**config.mk**
```make
export PLATFORM = ihp-sg13g2
export DESIGN_NAME = serial_tx_arb
export DESIGN_NICKNAME = d
export VERILOG_FILES = /design/src/rtl/serial_tx_arb.sv
export SDC_FILE = /design/constraint.sdc
export NUM_CORES = 1
export LEC_CHECK = 0
export ABC_CLOCK_PERIOD_IN_PS = 1300
export BUFFER_PORTS_ARGS = -buffer_cell sg13g2_buf_1
export CORE_UTILIZATION = 53
export CTS_CLUSTER_SIZE = 7
export DETAILED_ROUTE_END_ITERATION = 16
export PLACE_DENSITY = 0.91
export SLEW_MARGIN = 20
export SYNTH_ARGS = -nofsm -noshare
export SYNTH_HDL_FRONTEND = slang
export SYNTH_SLANG_ARGS = --single-unit
```
**constraint.sdc**
```tcl
create_clock -name clk -period 1.3 [get_ports clk]
set_input_delay 0.065 -clock clk [delete_from_list [all_inputs] [get_ports clk]]
set_output_delay 0.065 -clock clk [all_outputs]
set_load 0.005 [all_outputs]
```
**src/rtl/serial_tx_arb.sv**
```systemverilog
// Round-robin arbiter that feeds bytes from NUM_REQ requesters to one serial transmitter.
// A grant stays locked for a whole packet. It is released early on a lock timeout or a missing ack.
module serial_tx_arb #(
    parameter int NUM_REQ      = 4,
    parameter int LOCK_TIMEOUT = 1024
) (
    input  logic                 clk,
    input  logic                 rst,
    input  logic [NUM_REQ-1:0]   req_valid,
    input  logic [8*NUM_REQ-1:0] req_data,
    input  logic [NUM_REQ-1:0]   req_last,
    output logic [NUM_REQ-1:0]   req_ready,
    output logic [7:0]           ser_data_out,
    output logic                 ser_out_en,
    input  logic                 ser_out_rdy,
    output logic [2:0]           grant_id,
    output logic                 grant_valid,
    output logic                 lock_timeout,
    output logic                 ser_err
);

    localparam int LCW = $clog2(LOCK_TIMEOUT + 1);

    typedef enum logic [1:0] {ARB, SEND, WAIT_BUSY, WAIT_DONE} state_t;

    state_t             state, state_n;
    logic [2:0]         last_grant, last_grant_n;
    logic [2:0]         grant_id_n;
    logic               grant_valid_n;
    logic [7:0]         data_n;
    logic               en_n;
    logic [NUM_REQ-1:0] ready_n;
    logic               to_n, err_n;
    logic [LCW-1:0]     lock_cnt, lock_cnt_n;
    logic [1:0]         busy_cnt, busy_cnt_n;
    logic               last_q, last_q_n;

    // Requester lanes widened to 8 so that a 3-bit grant index never goes out of range.
    logic [7:0] valid8, last8;
    logic [7:0] data8 [8];

    for (genvar i = 0; i < 8; i++) begin : g_lane
        if (i < NUM_REQ) begin : g_on
            assign valid8[i] = req_valid[i];
            assign last8[i]  = req_last[i];
            assign data8[i]  = req_data[8*i +: 8];
        end else begin : g_off
            assign valid8[i] = 1'b0;
            assign last8[i]  = 1'b0;
            assign data8[i]  = 8'h00;
        end
    end

    // Round-robin pick. The loop runs from the farthest offset down to the nearest, so the nearest valid requester wins.
    logic [2:0] pick;
    logic       pick_ok;
    logic [3:0] rr_idx;

    always_comb begin
        pick    = '0;
        pick_ok = 1'b0;
        rr_idx  = '0;
        for (int k = NUM_REQ; k >= 1; k--) begin
            rr_idx = {1'b0, last_grant} + 4'(k);
            if (rr_idx >= 4'(NUM_REQ))
                rr_idx = rr_idx - 4'(NUM_REQ);
            if (valid8[rr_idx[2:0]]) begin
                pick    = rr_idx[2:0];
                pick_ok = 1'b1;
            end
        end
    end

    always_comb begin
        state_n       = state;
        grant_id_n    = grant_id;
        grant_valid_n = grant_valid;
        last_grant_n  = last_grant;
        data_n        = ser_data_out;
        en_n          = 1'b0;
        ready_n       = '0;
        to_n          = 1'b0;
        err_n         = 1'b0;
        lock_cnt_n    = lock_cnt;
        busy_cnt_n    = busy_cnt;
        last_q_n      = last_q;
        case (state)
            ARB: begin
                grant_valid_n = 1'b0;
                lock_cnt_n    = '0;
                if (pick_ok) begin
                    grant_id_n    = pick;
                    grant_valid_n = 1'b1;
                    state_n       = SEND;
                end
            end
            SEND: begin
                if (valid8[grant_id]) begin
                    lock_cnt_n = '0;
                    if (ser_out_rdy) begin
                        data_n   = data8[grant_id];
                        en_n     = 1'b1;
                        last_q_n = last8[grant_id];
                        for (int i = 0; i < NUM_REQ; i++)
                            ready_n[i] = (grant_id == 3'(i));
                        busy_cnt_n = '0;
                        state_n    = WAIT_BUSY;
                    end
                end else if (lock_cnt == LCW'(LOCK_TIMEOUT - 1)) begin
                    to_n          = 1'b1;
                    grant_valid_n = 1'b0;
                    last_grant_n  = grant_id;
                    lock_cnt_n    = '0;
                    state_n       = ARB;
                end else begin
                    lock_cnt_n = lock_cnt + LCW'(1);
                end
            end
            WAIT_BUSY: begin
                if (!ser_out_rdy) begin
                    state_n = WAIT_DONE;
                end else if (busy_cnt == 2'd3) begin
                    // The controller never took the strobe, so give up on this grant.
                    err_n         = 1'b1;
                    grant_valid_n = 1'b0;
                    last_grant_n  = grant_id;
                    state_n       = ARB;
                end else begin
                    busy_cnt_n = busy_cnt + 2'd1;
                end
            end
            WAIT_DONE: begin
                if (ser_out_rdy) begin
                    if (last_q) begin
                        grant_valid_n = 1'b0;
                        last_grant_n  = grant_id;
                        state_n       = ARB;
                    end else begin
                        state_n = SEND;
                    end
                end
            end
            default: state_n = ARB;
        endcase
    end

    always_ff @(posedge clk) begin
        if (rst) begin
            state        <= ARB;
            last_grant   <= 3'(NUM_REQ - 1);
            grant_id     <= '0;
            grant_valid  <= 1'b0;
            ser_data_out <= '0;
            ser_out_en   <= 1'b0;
            req_ready    <= '0;
            lock_timeout <= 1'b0;
            ser_err      <= 1'b0;
            lock_cnt     <= '0;
            busy_cnt     <= '0;
            last_q       <= 1'b0;
        end else begin
            state        <= state_n;
            last_grant   <= last_grant_n;
            grant_id     <= grant_id_n;
            grant_valid  <= grant_valid_n;
            ser_data_out <= data_n;
            ser_out_en   <= en_n;
            req_ready    <= ready_n;
            lock_timeout <= to_n;
            ser_err      <= err_n;
            lock_cnt     <= lock_cnt_n;
            busy_cnt     <= busy_cnt_n;
            last_q       <= last_q_n;
        end
    end

endmodule

```
# Word-level counts from Yosys, hierarchy flattened
# Cells that the tools add are included.
# W data, S select, Z words.
[word_totals] regBits=38 in_bits=43 out_inout_bits=19 elab_cells=135
[op_classes] n_addsub=10 order_cmp=10 n_eq_ne=21 n_mux=62 bitwise=5 reduce_logical=15
[op_table] cell="$mux W3" count=14
[op_table] cell="$bmux W8 S3" count=1
[op_table] cell="$mux W11" count=2
[op_table] cell="$mux W2" count=11
[op_table] cell="$pmux W11 S2" count=1
[op_table] cell="$mux W1" count=21
[op_table] cell="$lt A3 B4 Y1 const B" count=5
[op_table] cell="$ne A2 B2 Y1 const B" count=10
[op_table] cell="$bmux W1 S3" count=6
[op_table] cell="$ge A4 B3 Y1 const B" count=4
[op_table] cell="$mux W8" count=2
[op_table] cell="$sub A3 B3 Y3 const B" count=4
[op_table] cell="$add A11 B1 Y11 const B" count=1
[op_table] cell="$eq A11 B10 Y1 const B" count=1
[op_table] cell="$reduce_and A5 Y1" count=2
[op_table] cell="$ne A3 B3 Y1 const B" count=3
[op_table] cell="$pmux W3 S3" count=1
[op_table] cell="$reduce_or A3 Y1" count=3
[op_table] cell="$add A3 B2 Y4 const B" count=2
[op_table] cell="$pmux W2 S4" count=1
[op_table] cell="$reduce_and A7 Y1" count=1
[op_table] cell="$eq A2 B2 Y1 const B" count=3
[op_table] cell="$eq A3 B2 Y1 const B" count=2
[op_table] cell="$reduce_and A6 Y1" count=1
[op_table] cell="17 further kinds" count=21

# Longest topological paths before layout
# Gate-level depths: netlist of the first run.
[logic_depth] depth_word=11 depth_mapped=7 mapped_depth_nobuf=4

# Worst setup path before layout of the first run
# No wires, ideal clock.
[synth_path] path_type="register -> register" start="reg grant_id[0]" end="reg lock_cnt[7]" setup_time_ps=117 arrival_time_ps=1081 required_ps=1183 slack_ps=102 stages_incl_launch_ff=8 path_buffers=3 synth_period_minus_slack_ps=1198 path_cell_list="dfrbpq_1 > buf_8 > mux4_1 > or3_1 > buf_4 > buf_8 > o21ai_1 > a21o_1"
[synth_between] elab_chain_len=4
[synth_rtl] element="start, declared" line="16" rtl="output logic [2:0] grant_id,"
[synth_rtl] element="start signal, assigned" line="164" rtl="grant_id <= grant_id_n;"
[synth_rtl] element="$bmux W1 S3" line="98" rtl="if (valid8[grant_id]) begin"
[synth_rtl] element="$mux W1 (not written as such)" line="98"
[synth_rtl] element="$mux W11" line="98"
[synth_rtl] element="$pmux W11 S2" line="87" rtl="case (state)"
[synth_rtl] element="end signal, assigned" line="171" rtl="lock_cnt <= lock_cnt_n;"
[synth_rtl] element="end, declared" line="34" rtl="logic [LCW-1:0] lock_cnt, lock_cnt_n;"
# Every way passes these cells. The select of a mux whose other input is x is not followed.
# A chain may end at the register's enable or synchronous reset.

# Worst setup path in the final report of the first run
[layout_path] start="reg grant_id[0]" end="reg lock_cnt[3]"
# The elaborated chain is that of the path after synthesis.

==> results of run 1 <==
layout make-up:
class | count | area [um2]
clock buffers | 9 | 131
clock inverters | 4 | 21.8
multi-input cells | 157 | 1790
flip-flops and latches | 36 | 1760
tie cells | 37 | 269
inverters | 13 | 70.8
fillers | 365 | 2350
repair buffers | 81 | 593
through the flow:
| step | worst slack (ns) | hold slack [ns] | util |
|---|---|---|---|
| after floorplan | 0.102 | 0.202 | - |
| after global placement | 0.0800 | 0.260 | 0.641 |
| after detailed placement | 0.0278 | 0.266 | 0.641 |
| after CTS | 0.0150 | 0.0188 | 0.663 |
| after global routing | 0.0163 | 0.0115 | 0.664 |
| final | 0.0948 | 0.0227 | 0.664 |
registers in the layout (all words and copies together) (netlist names), 2 cells and up:
name / count
grant_id: 2
ser_data_out: 8
req_ready: 4
lock_cnt: 11
busy_cnt: 2
state: 2
last_grant: 2
layer usage:
layer   GRT usage  vias up  routed length (um)  share of wire
Metal5          0        -                  48         0.0065
Metal4    0.00436        4                 442          0.060
Metal3     0.0996       70                2790           0.38
Metal2      0.205      840                4090           0.55
Metal1          -     1018                   -              -
worst register-to-register path, stage delays in order (launching register included):
cell      delay (ns)
dfrbpq_1        0.21
mux4_1          0.26
or3_1           0.23
buf_1           0.16
o21ai_1         0.12
a21o_1          0.12
cell usage after synthesis (all sizes together):
master  instances
or2             4
nand2          33
nor4           10
nor2            9
dfrbpq         36
tiehi           1
o21ai          15
buf            16
nor2b           4
and4            1
or4             3
xnor2           1
nand3           6
a221oi          2
and2            2
a22oi           3
nor3            6
and3            2
mux2            4
or3             1
a21oi          25
mux4           10
nand2b          6
inv            13
tielo           1
nand3b          3
a21o            7
report_power, final:
group          switching [mW]  internal, mW  total [mW]
sequential             0.0171          1.54        1.55
clock                   0.254         0.262       0.517
combinational           0.157         0.152       0.309
total                   0.428          1.95        2.38
kinds of logic after synthesis:
family,after synthesis,synth area share
AOI/OAI and AO/OA,52,0.135
xor gates and xnor gates,1,0.00383
buffers and inverters,29,0.0603
DFF,36,0.465
muxes,14,0.120
other,2,0.00383
and+or+nand+nor,90,0.212
worst max-delay path by stage:
stage,end,depth (start not counted)
finish,lock_cnt[3],5
global route,lock_cnt[3],5
CTS,ser_data_out[6],5
detailed placement,last_q,5
global placement,ser_data_out[3],5
floorplan,lock_cnt[7],7
what timing repair did:
item / 4_1_cts / 5_1_grt
hold endpoints to repair: 0 / 0
endpoints found under the setup margin: 0 / 9
hold buffers: 0 / 0
gates resized for setup: 0 / 2
layout by cell type, fill, tap and decap left out:
master	count
a21o_1	7
a21oi_1	24
a21oi_2	1
a221oi_1	2
a22oi_1	3
and2_1	2
and3_1	2
and4_1	1
buf_1	78
buf_2	3
buf_4	9
dfrbpq_1	36
inv_1	17
mux2_1	4
mux4_1	10
nand2_1	33
nand2b_1	6
nand3_1	6
nand3b_1	3
nor2_1	9
nor2b_1	4
nor3_1	6
nor4_1	10
o21ai_1	15
or2_1	4
or3_1	1
or4_1	3
tiehi	36
tielo	1
xnor2_1	1
==> impl_results.md, run 1 <==
* Reg2reg start: grant_id[0]
* Critical path buffers and inverters at 1
* Reg2reg setup slack at approximately 0.095 ns
* Hold path endpoint: state[0]
* Post-CTS setup buffer count at 0
* Vias in the first global route at around 1900
* Starting Density at 0.543
* RD Place Congestion at around 0.46
* Root Buffer: buf_4
* Vias after detailed routing at 1932
* Area leader, netlist: dfrbpq_1
* CTS tree: built
* Core Region at approximately 7000 um2
* Hold depth at 2
* Fin nets at around 380
* Placed Cells incl. Taps at approximately 320
* Share of cells above drive strength 1 at 0.0386
* Reg clk slew, reported paths at 0.04 ns
* Crit-path cells: mux4_1 -> or3_1 -> buf_1 -> o21ai_1 -> a21o_1
* Synthesis-to-layout area growth at 22.4%
* DRT antenna net count at 0
* Post-route DRC at 0
* PD cells at between 500 and 600 nW/um2
* Critical path arrival at about 1.3 ns
* Via/cell ratio at approximately 5.7
* Fin crit period at ~1.2 ns
* DP Area at ~4500 um2
* Fin. max-slew vios at 0
* CTS H-Tree Depth at 3
* Family with the most delay on the worst path: multiplexers
* DR iter-0 viols at ~110
* Port Buf Inserts at 60
* Total track usage at 0.0737
* Unique cell type count in the Yosys netlist at 30
* CP max stage cell: mux4_1
* Yosys warns at 1
* Tapcells at 0
* Rel. slew slack at 0.883
* Post-synthesis area per instance at 16.9 um2
* Initial antenna violation count at 0
* DRT Pass-1 Iters at 4
* Post-route cell area at between 4000 and 5000 um2
* Final Instance Count excl. Fillers at about 340
* Sequential share of the synthesized area at 0.465
* Die area at roughly 14000 um2
* CTS Sinks at 36
* DP HPWL at slightly above 6000 um
* Die W at between 100 and 150 um
* CP required at between 1 and 1.5 ns
* VDD IR-drop max at between 3 and 4 mV
* Mapped cell area at 3790 um2
* TNS Setup at 0 ns
* Hold Path Class: input port to flip-flop
* First-pass GRT wire length at 11500 um
* Leak Pwr at between 150 and 200 nW
* Final worst path period share at 0.927
* Worst-path fanout max at 7
* Grt total ovfl at 0
* Status: finished clean
* Unrepaired setup endpoints after global routing: false
* Ant. Diodes at 0
* Worst Setup SP: grant_id[0]
* RR Endpoint: lock_cnt[3]
* CP peak stage delay at 0.26 ns
* Clk Latency, worst-skew pair at about 0.22 ns
* CTS max path bufs at 2
* CP startpoint kind: flip-flop
* Hold wc startpoint: rst
* Die H at between 100 and 150 um
* Register-to-Register Path Depth at 5
* Worst-margin pin slew at a little under 0.3 ns
* Synth Register Bits at 36
* Ranking of synthesized cells by area: dfrbpq_1, mux4_1, nand2_1
* Achievable Freq at ~830 MHz
* Yosys top cell area share at 0.465
* Ports at 62
* Endpoints failing hold at 0
* Max-cap viol count at 0
* Average routed wire per standard cell at 21.9 um
* Total power at 2.38 mW
* Cts bufs inserted at 9
* # rows at 22
* Setup violations, final at 0
* Worst Clk Skew at ~0.0072 ns
* Crit. End Element: flip-flop
* Post-Syn Instances at about 220
* Max-fanout violation count at 0
* Final WL at about 7400 um
* Crit path kind: flip-flop to flip-flop
* Largest net degree at the start of global routing at 9
No activity file was read; power rests on OpenSTA's default activity.
==> run 2: changes to the inputs <==
--- a/config.mk
+++ b/config.mk
@@ -10,4 +10,6 @@
 export CORE_UTILIZATION = 53
+export CTS_CLUSTER_DIAMETER = 80
 export CTS_CLUSTER_SIZE = 7
 export DETAILED_ROUTE_END_ITERATION = 16
+export GPL_TIMING_DRIVEN = 0
 export PLACE_DENSITY = 0.91
==> constraint.sdc (replaced) <==
create_clock -name clk -period 1.3 [get_ports clk]
set_input_delay 0.13 -clock clk [delete_from_list [all_inputs] [get_ports clk]]
set_output_delay 0.13 -clock clk [all_outputs]
set_load 0.005 [all_outputs]
==> run 2 against run 1 <==
First-iteration DRC count increased by 120%; setup slack got worse by 0.030 ns; non-clock buffer count up 11; via count up 5.7%; die area unchanged; worst hold slack gained 0.16 ns; fmax decreased by 2.4%; sequential share of layout area fell by 1.5 points; clock skew about the same; power up 2.8%; sequential power is essentially flat; critical endpoint is now req_ready[3].
==> impl_results.md, run 2 (synthesis results as in run 1) <==
* Core Region at 6990 um2 (unchanged)
* CP max stage cell: dfrbpq_1
* Worst-path fanout max at 8 (+1)
* Ports at 62 (unchanged)
* CTS max path bufs at 2 (unchanged)
* RR Endpoint: req_ready[3]
* Placed Cells incl. Taps at 329 (+1.5%)
* Die W at 120 um (unchanged)
* Share of cells above drive strength 1 at 0.0632 (+0.0246)
* CTS Sinks at 36 (unchanged)
* Worst setup path end: req_ready[3]
* Vias in the first global route at 2031 (+9.7%)
* CP Depth at 7 (+2)
* VDD IR-drop max at 4.75 mV (+37%)
* Rel. slew slack at 0.905 (+0.0220)
* Leak Pwr at 160 nW (-1.1%)
* Ant. Diodes at 0 (unchanged)
* Root Buffer: buf_4
* DP HPWL at 6600 um (+8.7%)
* Port Buf Inserts at 59 (-1.7%)
* Worst Clk Skew at 0.00758 ns (+0.000390 ns)
* Routed length on Metal2 at 4750 um (+16%)
* Register-to-Register Path Depth at 7 (+2)
* PD cells at 506 nW/um2 (-1.4%)
* Total power at 2.45 mW (+2.8%)
* CTS tree: built
* Crit-path cells: buf_1 -> buf_2 -> nor2b_2 -> nand3_1 -> buf_2 -> buf_1 -> nor4_1
* TNS Setup at 0 ns (unchanged)
* Final Instance Count excl. Fillers at 348 (+3.3%)
* Reg clk slew, reported paths at 0.04 ns (about the same)
* Achievable Freq at 810 MHz (-2.4%)
* Crit. End Element: flip-flop
* Commonest non-fill, non-tap cell in the layout: buf_1
* Largest net degree at the start of global routing at 9 (unchanged)
* Reg2reg setup slack at 0.07 ns (-0.03 ns)
* Fin nets at 389 (+2.9%)
* CTS H-Tree Depth at 3 (unchanged)
* Hold_ws at 0.181 ns (+0.158 ns)
* Worst-margin pin slew at 0.238 ns (-0.0551 ns)
* Initial antenna violation count at 0 (unchanged)
* Metal4 WL post-DR at 548 um (+24%)
* Hold Path Class: input port to flip-flop
* Via/cell ratio at 5.87 (+2.4%)
* Post-CTS Hold Buffers at 0 (unchanged)
* Grt total ovfl at 0 (unchanged)
* Die area at 14300 um2 (unchanged)
* Critical path buffers and inverters at 4 (+3)
* Max-cap viol count at 0 (unchanged)
* Tapcells at 0 (unchanged)
* DR iter-0 viols at 237 (+120%)
* DRT Pass-1 Iters at 4 (unchanged)
* # rows at 22 (unchanged)
* Fin. max-slew vios at 0 (unchanged)
* Most frequent cells in the layout: buf_1, tiehi, dfrbpq_1
* CP startpoint kind: flip-flop
* Post-route DRC at 0 (unchanged)
* Family with the most delay on the worst path: buffers and inverters
* Endpoints failing hold at 0 (unchanged)
* Largest regs: lock_cnt: 11 flops, ser_data_out: 8 flops, req_ready: 4 flops
* Average routed wire per standard cell at 24.2 um (+11%)
* First-pass GRT wire length at 13000 um (+13%)
* Most flop-heavy register: lock_cnt
* Final worst path period share at 0.950 (+0.0229)
* Starting Density at 0.543 (unchanged)
* CP peak stage delay at 0.17 ns (-0.09 ns)
* Final WL at 8420 um (+14%)
* CP required at 1.37 ns (-0.03 ns)
* Worst Setup SP: state[0]
* RD Place Congestion at 0.468 (+1.7%)
* Max-fanout violation count at 0 (unchanged)
* Hold depth at 2 (unchanged)
* Total track usage at 0.0837 (+0.0101)
* Max FFs per register at 11 (unchanged)
* Cts bufs inserted at 9 (unchanged)
* DR WL Metal3 at 3090 um (+11%)
* Reg2reg start: state[0]
* Die H at 120 um (unchanged)
* Fin crit period at 1.23 ns (+0.0298 ns)
* Final core utilization at 0.692 (+0.0283)
* Setup violations, final at 0 (unchanged)
* Clk Latency, worst-skew pair at 0.22 ns (about the same)
* Status: finished clean
* Crit path kind: flip-flop to flip-flop
* Synthesis-to-layout area growth at 27.6%
* Critical path arrival at 1.31 ns (about the same)
* DRT antenna net count at 0 (unchanged)
* Vias after detailed routing at 2042 (+5.7%)
-- run 2: cell count changes in the layout (fill, tap and decap cells not counted), sizes merged --
| cell | delta |
|---|---|
| buf | +11 |
-- run 2: how the worst min path moves through the flow --
stage | startpoint | slack, ns | endpoint
finish | rst | 0.18 | req_ready[0]
global route | rst | 0.16 | req_ready[0]
CTS | rst | 0.16 | req_ready[0]
detailed placement | lock_cnt[10] | 0.26 | lock_cnt[10]
global placement | lock_cnt[10] | 0.26 | lock_cnt[10]
floorplan | lock_cnt[10] | 0.25 | lock_cnt[10]
-- run 2: what timing repair did --
item	CTS	global route
pin swaps	2	5
setup endpoints to repair	20	16
resized for setup	7	9
setup buffers	4	5
-- run 2: layer usage --
metal   track usage  part of all wire
Metal2        0.236              0.56
Metal3        0.110              0.37
Metal4      0.00503             0.065
Metal5            0            0.0034
-- run 2: final cells by class --
| type | instances | area (um2) |
|---|---|---|
| sequential | 36 | 1770 |
| buffer | 13 | 129 |
| timing repair buffer | 79 | 631 |
| clock buffer | 9 | 131 |
| inverter | 13 | 70.8 |
| clock inverter | 4 | 21.8 |
| tie | 37 | 269 |
| multi-input combinational | 157 | 1820 |
| fill | 335 | 2150 |
-- run 2: per-stage QoR --
| step | area, um2 | worst slack, ns |
|---|---|---|
| detailed placement | 4550 | -0.148 |
| CTS | 4750 | 0.0133 |
| global placement | 4470 | 0.0241 |
| finish | 4840 | 0.0651 |
| floorplan | 4040 | 0.102 |
| global route | 4840 | -0.0174 |
-- run 2: where the power goes --
part           internal (mW)  switching [mW]
Sequential              1.54          0.0167
Clock                  0.263           0.265
Combinational          0.184           0.179
==> run 3: changes to the inputs <==
ABC_AREA = 1   (was unset)
CORE_MARGIN = 30   (was unset)
PLACE_DENSITY = 0.92   (was 0.91)
==> run 3 against run 2 <==
Via count rose by 12%; global-route usage fell by 2.3 points; core utilization rose by 6.9 points; sequential cell count did not move; clock power fell by 2%; die area rose by 42%; synthesized cell count rose by 15%; critical path depth rose by 6; count of clock-buffer cells in the layout did not move; power rose by 44%; clock skew fell by 0.00060 ns; non-clock buffer count rose by 16.
==> impl_results.md, run 3 <==
* Status: finished clean
* Ranking of synthesized cells by area: dfrbpq_1, a21oi_1, nor2_1
* Setup violations, final at 0 (unchanged)
* Synth top cells by count: a21oi_1, dfrbpq_1, inv_1, nor2_1, nand2_1
* Yosys top cell area share at 0.488 (+0.0223)
* Worst setup path end: ser_data_out[5]
* Critical path arrival at 1.37 ns (+0.06 ns)
* Die H at 143 um (+19%)
* RR Endpoint: ser_data_out[5]
* Dominant synthesized flop cell: dfrbpq_1
* CTS H-Tree Depth at 3 (unchanged)
* Endpoints failing hold at 0 (unchanged)
* Fin nets at 445 (+14%)
* CP startpoint kind: flip-flop
* Largest regs: lock_cnt: 11 flops, ser_data_out: 8 flops, req_ready: 4 flops
* Fin. max-slew vios at 0 (unchanged)
* Achievable Freq at 786 MHz (-3.0%)
* Final worst path period share at 0.979 (+0.0289)
* Crit path kind: flip-flop to flip-flop
* Most common cell in the netlist: a21oi_1
* DP HPWL at 7350 um (+11%)
* Clk Latency, worst-skew pair at 0.22 ns (about the same)
* Hold Path Class: input port to flip-flop
* Leak Pwr at 125 nW (-22%)
* Unique cell type count in the Yosys netlist at 26 (-13%)
* Largest family of logic cells by synthesized area: simple AND/OR/NAND/NOR gates
* Register-to-Register Path Depth at 13 (+6)
* Largest net degree at the start of global routing at 9 (unchanged)
* Average routed wire per standard cell at 24.1 um (-0.52%)
* Max-cap viol count at 0 (unchanged)
* Max-fanout violation count at 0 (unchanged)
* Reg2reg start: grant_id[1]
* Post-CTS Hold Buffers at 0 (unchanged)
* Starting Density at 0.555 (+0.0127)
* Vias after detailed routing at 2287 (+12%)
* Post-Syn Instances at 257 (+15%)
* CP required at 1.40 ns (+0.03 ns)
* Area leader, netlist: dfrbpq_1
* VDD IR-drop max at 13.1 mV (+180%)
* Synth Register Bits at 36 (unchanged)
* Worst-path fanout max at 8 (unchanged)
* Port Buf Inserts at 60 (+1.7%)
* Synthesis-to-layout area growth at 37.1%
* Crit. End Element: flip-flop
* Max FFs per register at 11 (unchanged)
* Worst Clk Skew at 0.00698 ns (-0.000600 ns)
* Post-synthesis area per instance at 14.1 um2 (-17%)
* Compound-gate portion of the synthesized area at 0.208 (+0.0725)
* Reg2reg setup slack at 0.03 ns (-0.04 ns)
* Final core utilization at 0.761 (+0.0689)
* CTS max path bufs at 2 (unchanged)
* Most frequent cells in the layout: buf_1, tiehi, inv_1, a21oi_1, dfrbpq_1
* Post-route DRC at 0 (unchanged)
* DRT Pass-1 Iters at 4 (unchanged)
* Yosys warns at 1 (unchanged)
* Mux share of post-synthesis cell area at 0 (-0.120)
* DR iter-0 viols at 235 (-0.84%)
* CTS Sinks at 36 (unchanged)
* Unrepaired setup endpoints after global routing: true
* Xor/xnor cell area share of the yosys netlist at 0.00401 (+0.000183)
* CTS tree: built
* Share of cells above drive strength 1 at 0.139 (+0.0754)
* Cts bufs inserted at 9 (unchanged)
* First-pass GRT wire length at 13600 um (+5.1%)
* Most flop-heavy register: lock_cnt
* Area share of and/or/nand/nor cells after synthesis at 0.227 (+0.0156)
* Die W at 143 um (+19%)
* PD cells at 709 nW/um2 (+40%)
* # rows at 21 (-4.5%)
* Fin crit period at 1.27 ns (+0.0376 ns)
* Worst-margin pin slew at 0.271 ns (+0.0328 ns)
* Vias in the first global route at 2097 (+3.2%)
* Rel. slew slack at 0.892 (-0.0131)
* Core Region at 6520 um2 (-6.7%)
* Die area at 20300 um2 (+42%)
* Commonest non-fill, non-tap cell in the layout: buf_1
* Grt total ovfl at 0 (unchanged)
* Initial antenna violation count at 0 (unchanged)
* Via/cell ratio at 5.66 (-3.5%)
* Root Buffer: buf_4
* Sequential share of the synthesized area at 0.488 (+0.0223)
* RD Place Congestion at 0.499 (+6.7%)
* TNS Setup at 0 ns (unchanged)
* Mapped cell area at 3620 um2 (-4.5%)
* DRT antenna net count at 0 (unchanged)
* Tapcells at 0 (unchanged)
* Ant. Diodes at 0 (unchanged)
* Total track usage at 0.0610 (-0.0227)
* Ports at 62 (unchanged)
* Reg clk slew, reported paths at 0.04 ns (about the same)
* Worst Setup SP: grant_id[1]
* Final WL at 9720 um (+15%)
==> run 3: critical path, stage by stage (launching register included) <==
cell      delay (ns)
dfrbpq_2        0.22
nor2_2          0.08
buf_8           0.09
inv_1           0.04
nor2_1          0.06
nor2_1          0.06
nand2_2         0.04
inv_2           0.04
nor2_2          0.10
inv_2           0.07
buf_2           0.11
buf_8           0.09
a21oi_1         0.10
nor2_1          0.05
==> run 3: where the power goes <==
part | internal (mW) | total, mW | switching, mW
Combinational | 0.488 | 1.23 | 0.741
Clock | 0.263 | 0.516 | 0.254
Sequential | 1.70 | 1.77 | 0.0725
Total | 2.45 | 3.51 | 1.07
==> run 3: worst min-delay path by stage <==
| stage | cells after the start | to | slack [ns] | start |
|---|---|---|---|---|
| 6_report | 2 | ser_out_en | 0.13 | rst |
| 5_1_grt | 2 | ser_out_en | 0.12 | rst |
| 4_1_cts | 2 | ser_out_en | 0.11 | rst |
| 3_5_place_dp | 2 | last_q | 0.29 | last_q |
| 3_3_place_gp | 2 | lock_cnt[10] | 0.27 | lock_cnt[10] |
| 2_1_floorplan | 1 | ser_out_en | 0.20 | rst |
==> run 3: cells by family after synthesis <==
logic type	after synthesis
flops	36
compound gates	78
other cells	2
simple gates	98
xor+xnor	1
buf+inv	42
==> run 3: area by class of cell <==
cell class	instances	area, um2
inverter	33	196
multi-input combinational	177	1690
tie	37	269
sequential	36	1770
clock buffer	9	131
fill	292	1560
clock inverter	4	21.8
buffer	8	78.0
timing repair buffer	100	800
==> run 3: routing by layer <==
layer	vias to the layer above	wire [um]	global-route usage
Metal3	150	3240	0.0770
Metal2	971	5600	0.177
Metal1	1166	-	-
Metal5	-	0	0
Metal4	0	880	0.00182
==> run 3: metrics by stage <==
stage	hold WS (ns)	setup WS, ns	cells	power (mW)	instance area, um2
after floorplan	0.201	0.113	292	2.41	3870
after global placement	0.271	-0.0801	352	2.62	4310
after detailed placement	0.294	-0.296	363	2.70	4390
after CTS	0.108	0.00211	391	3.31	4720
after global routing	0.124	-0.0627	404	3.69	4960
final	0.130	0.0275	404	3.51	4960
==> run 3: repair_timing <==
item | CTS | global route
resized for setup | 20 | 31
setup buffers | 15 | 15
cloned | 0 | 0
pin swaps | 7 | 11
setup endpoints to repair | 33 | 30
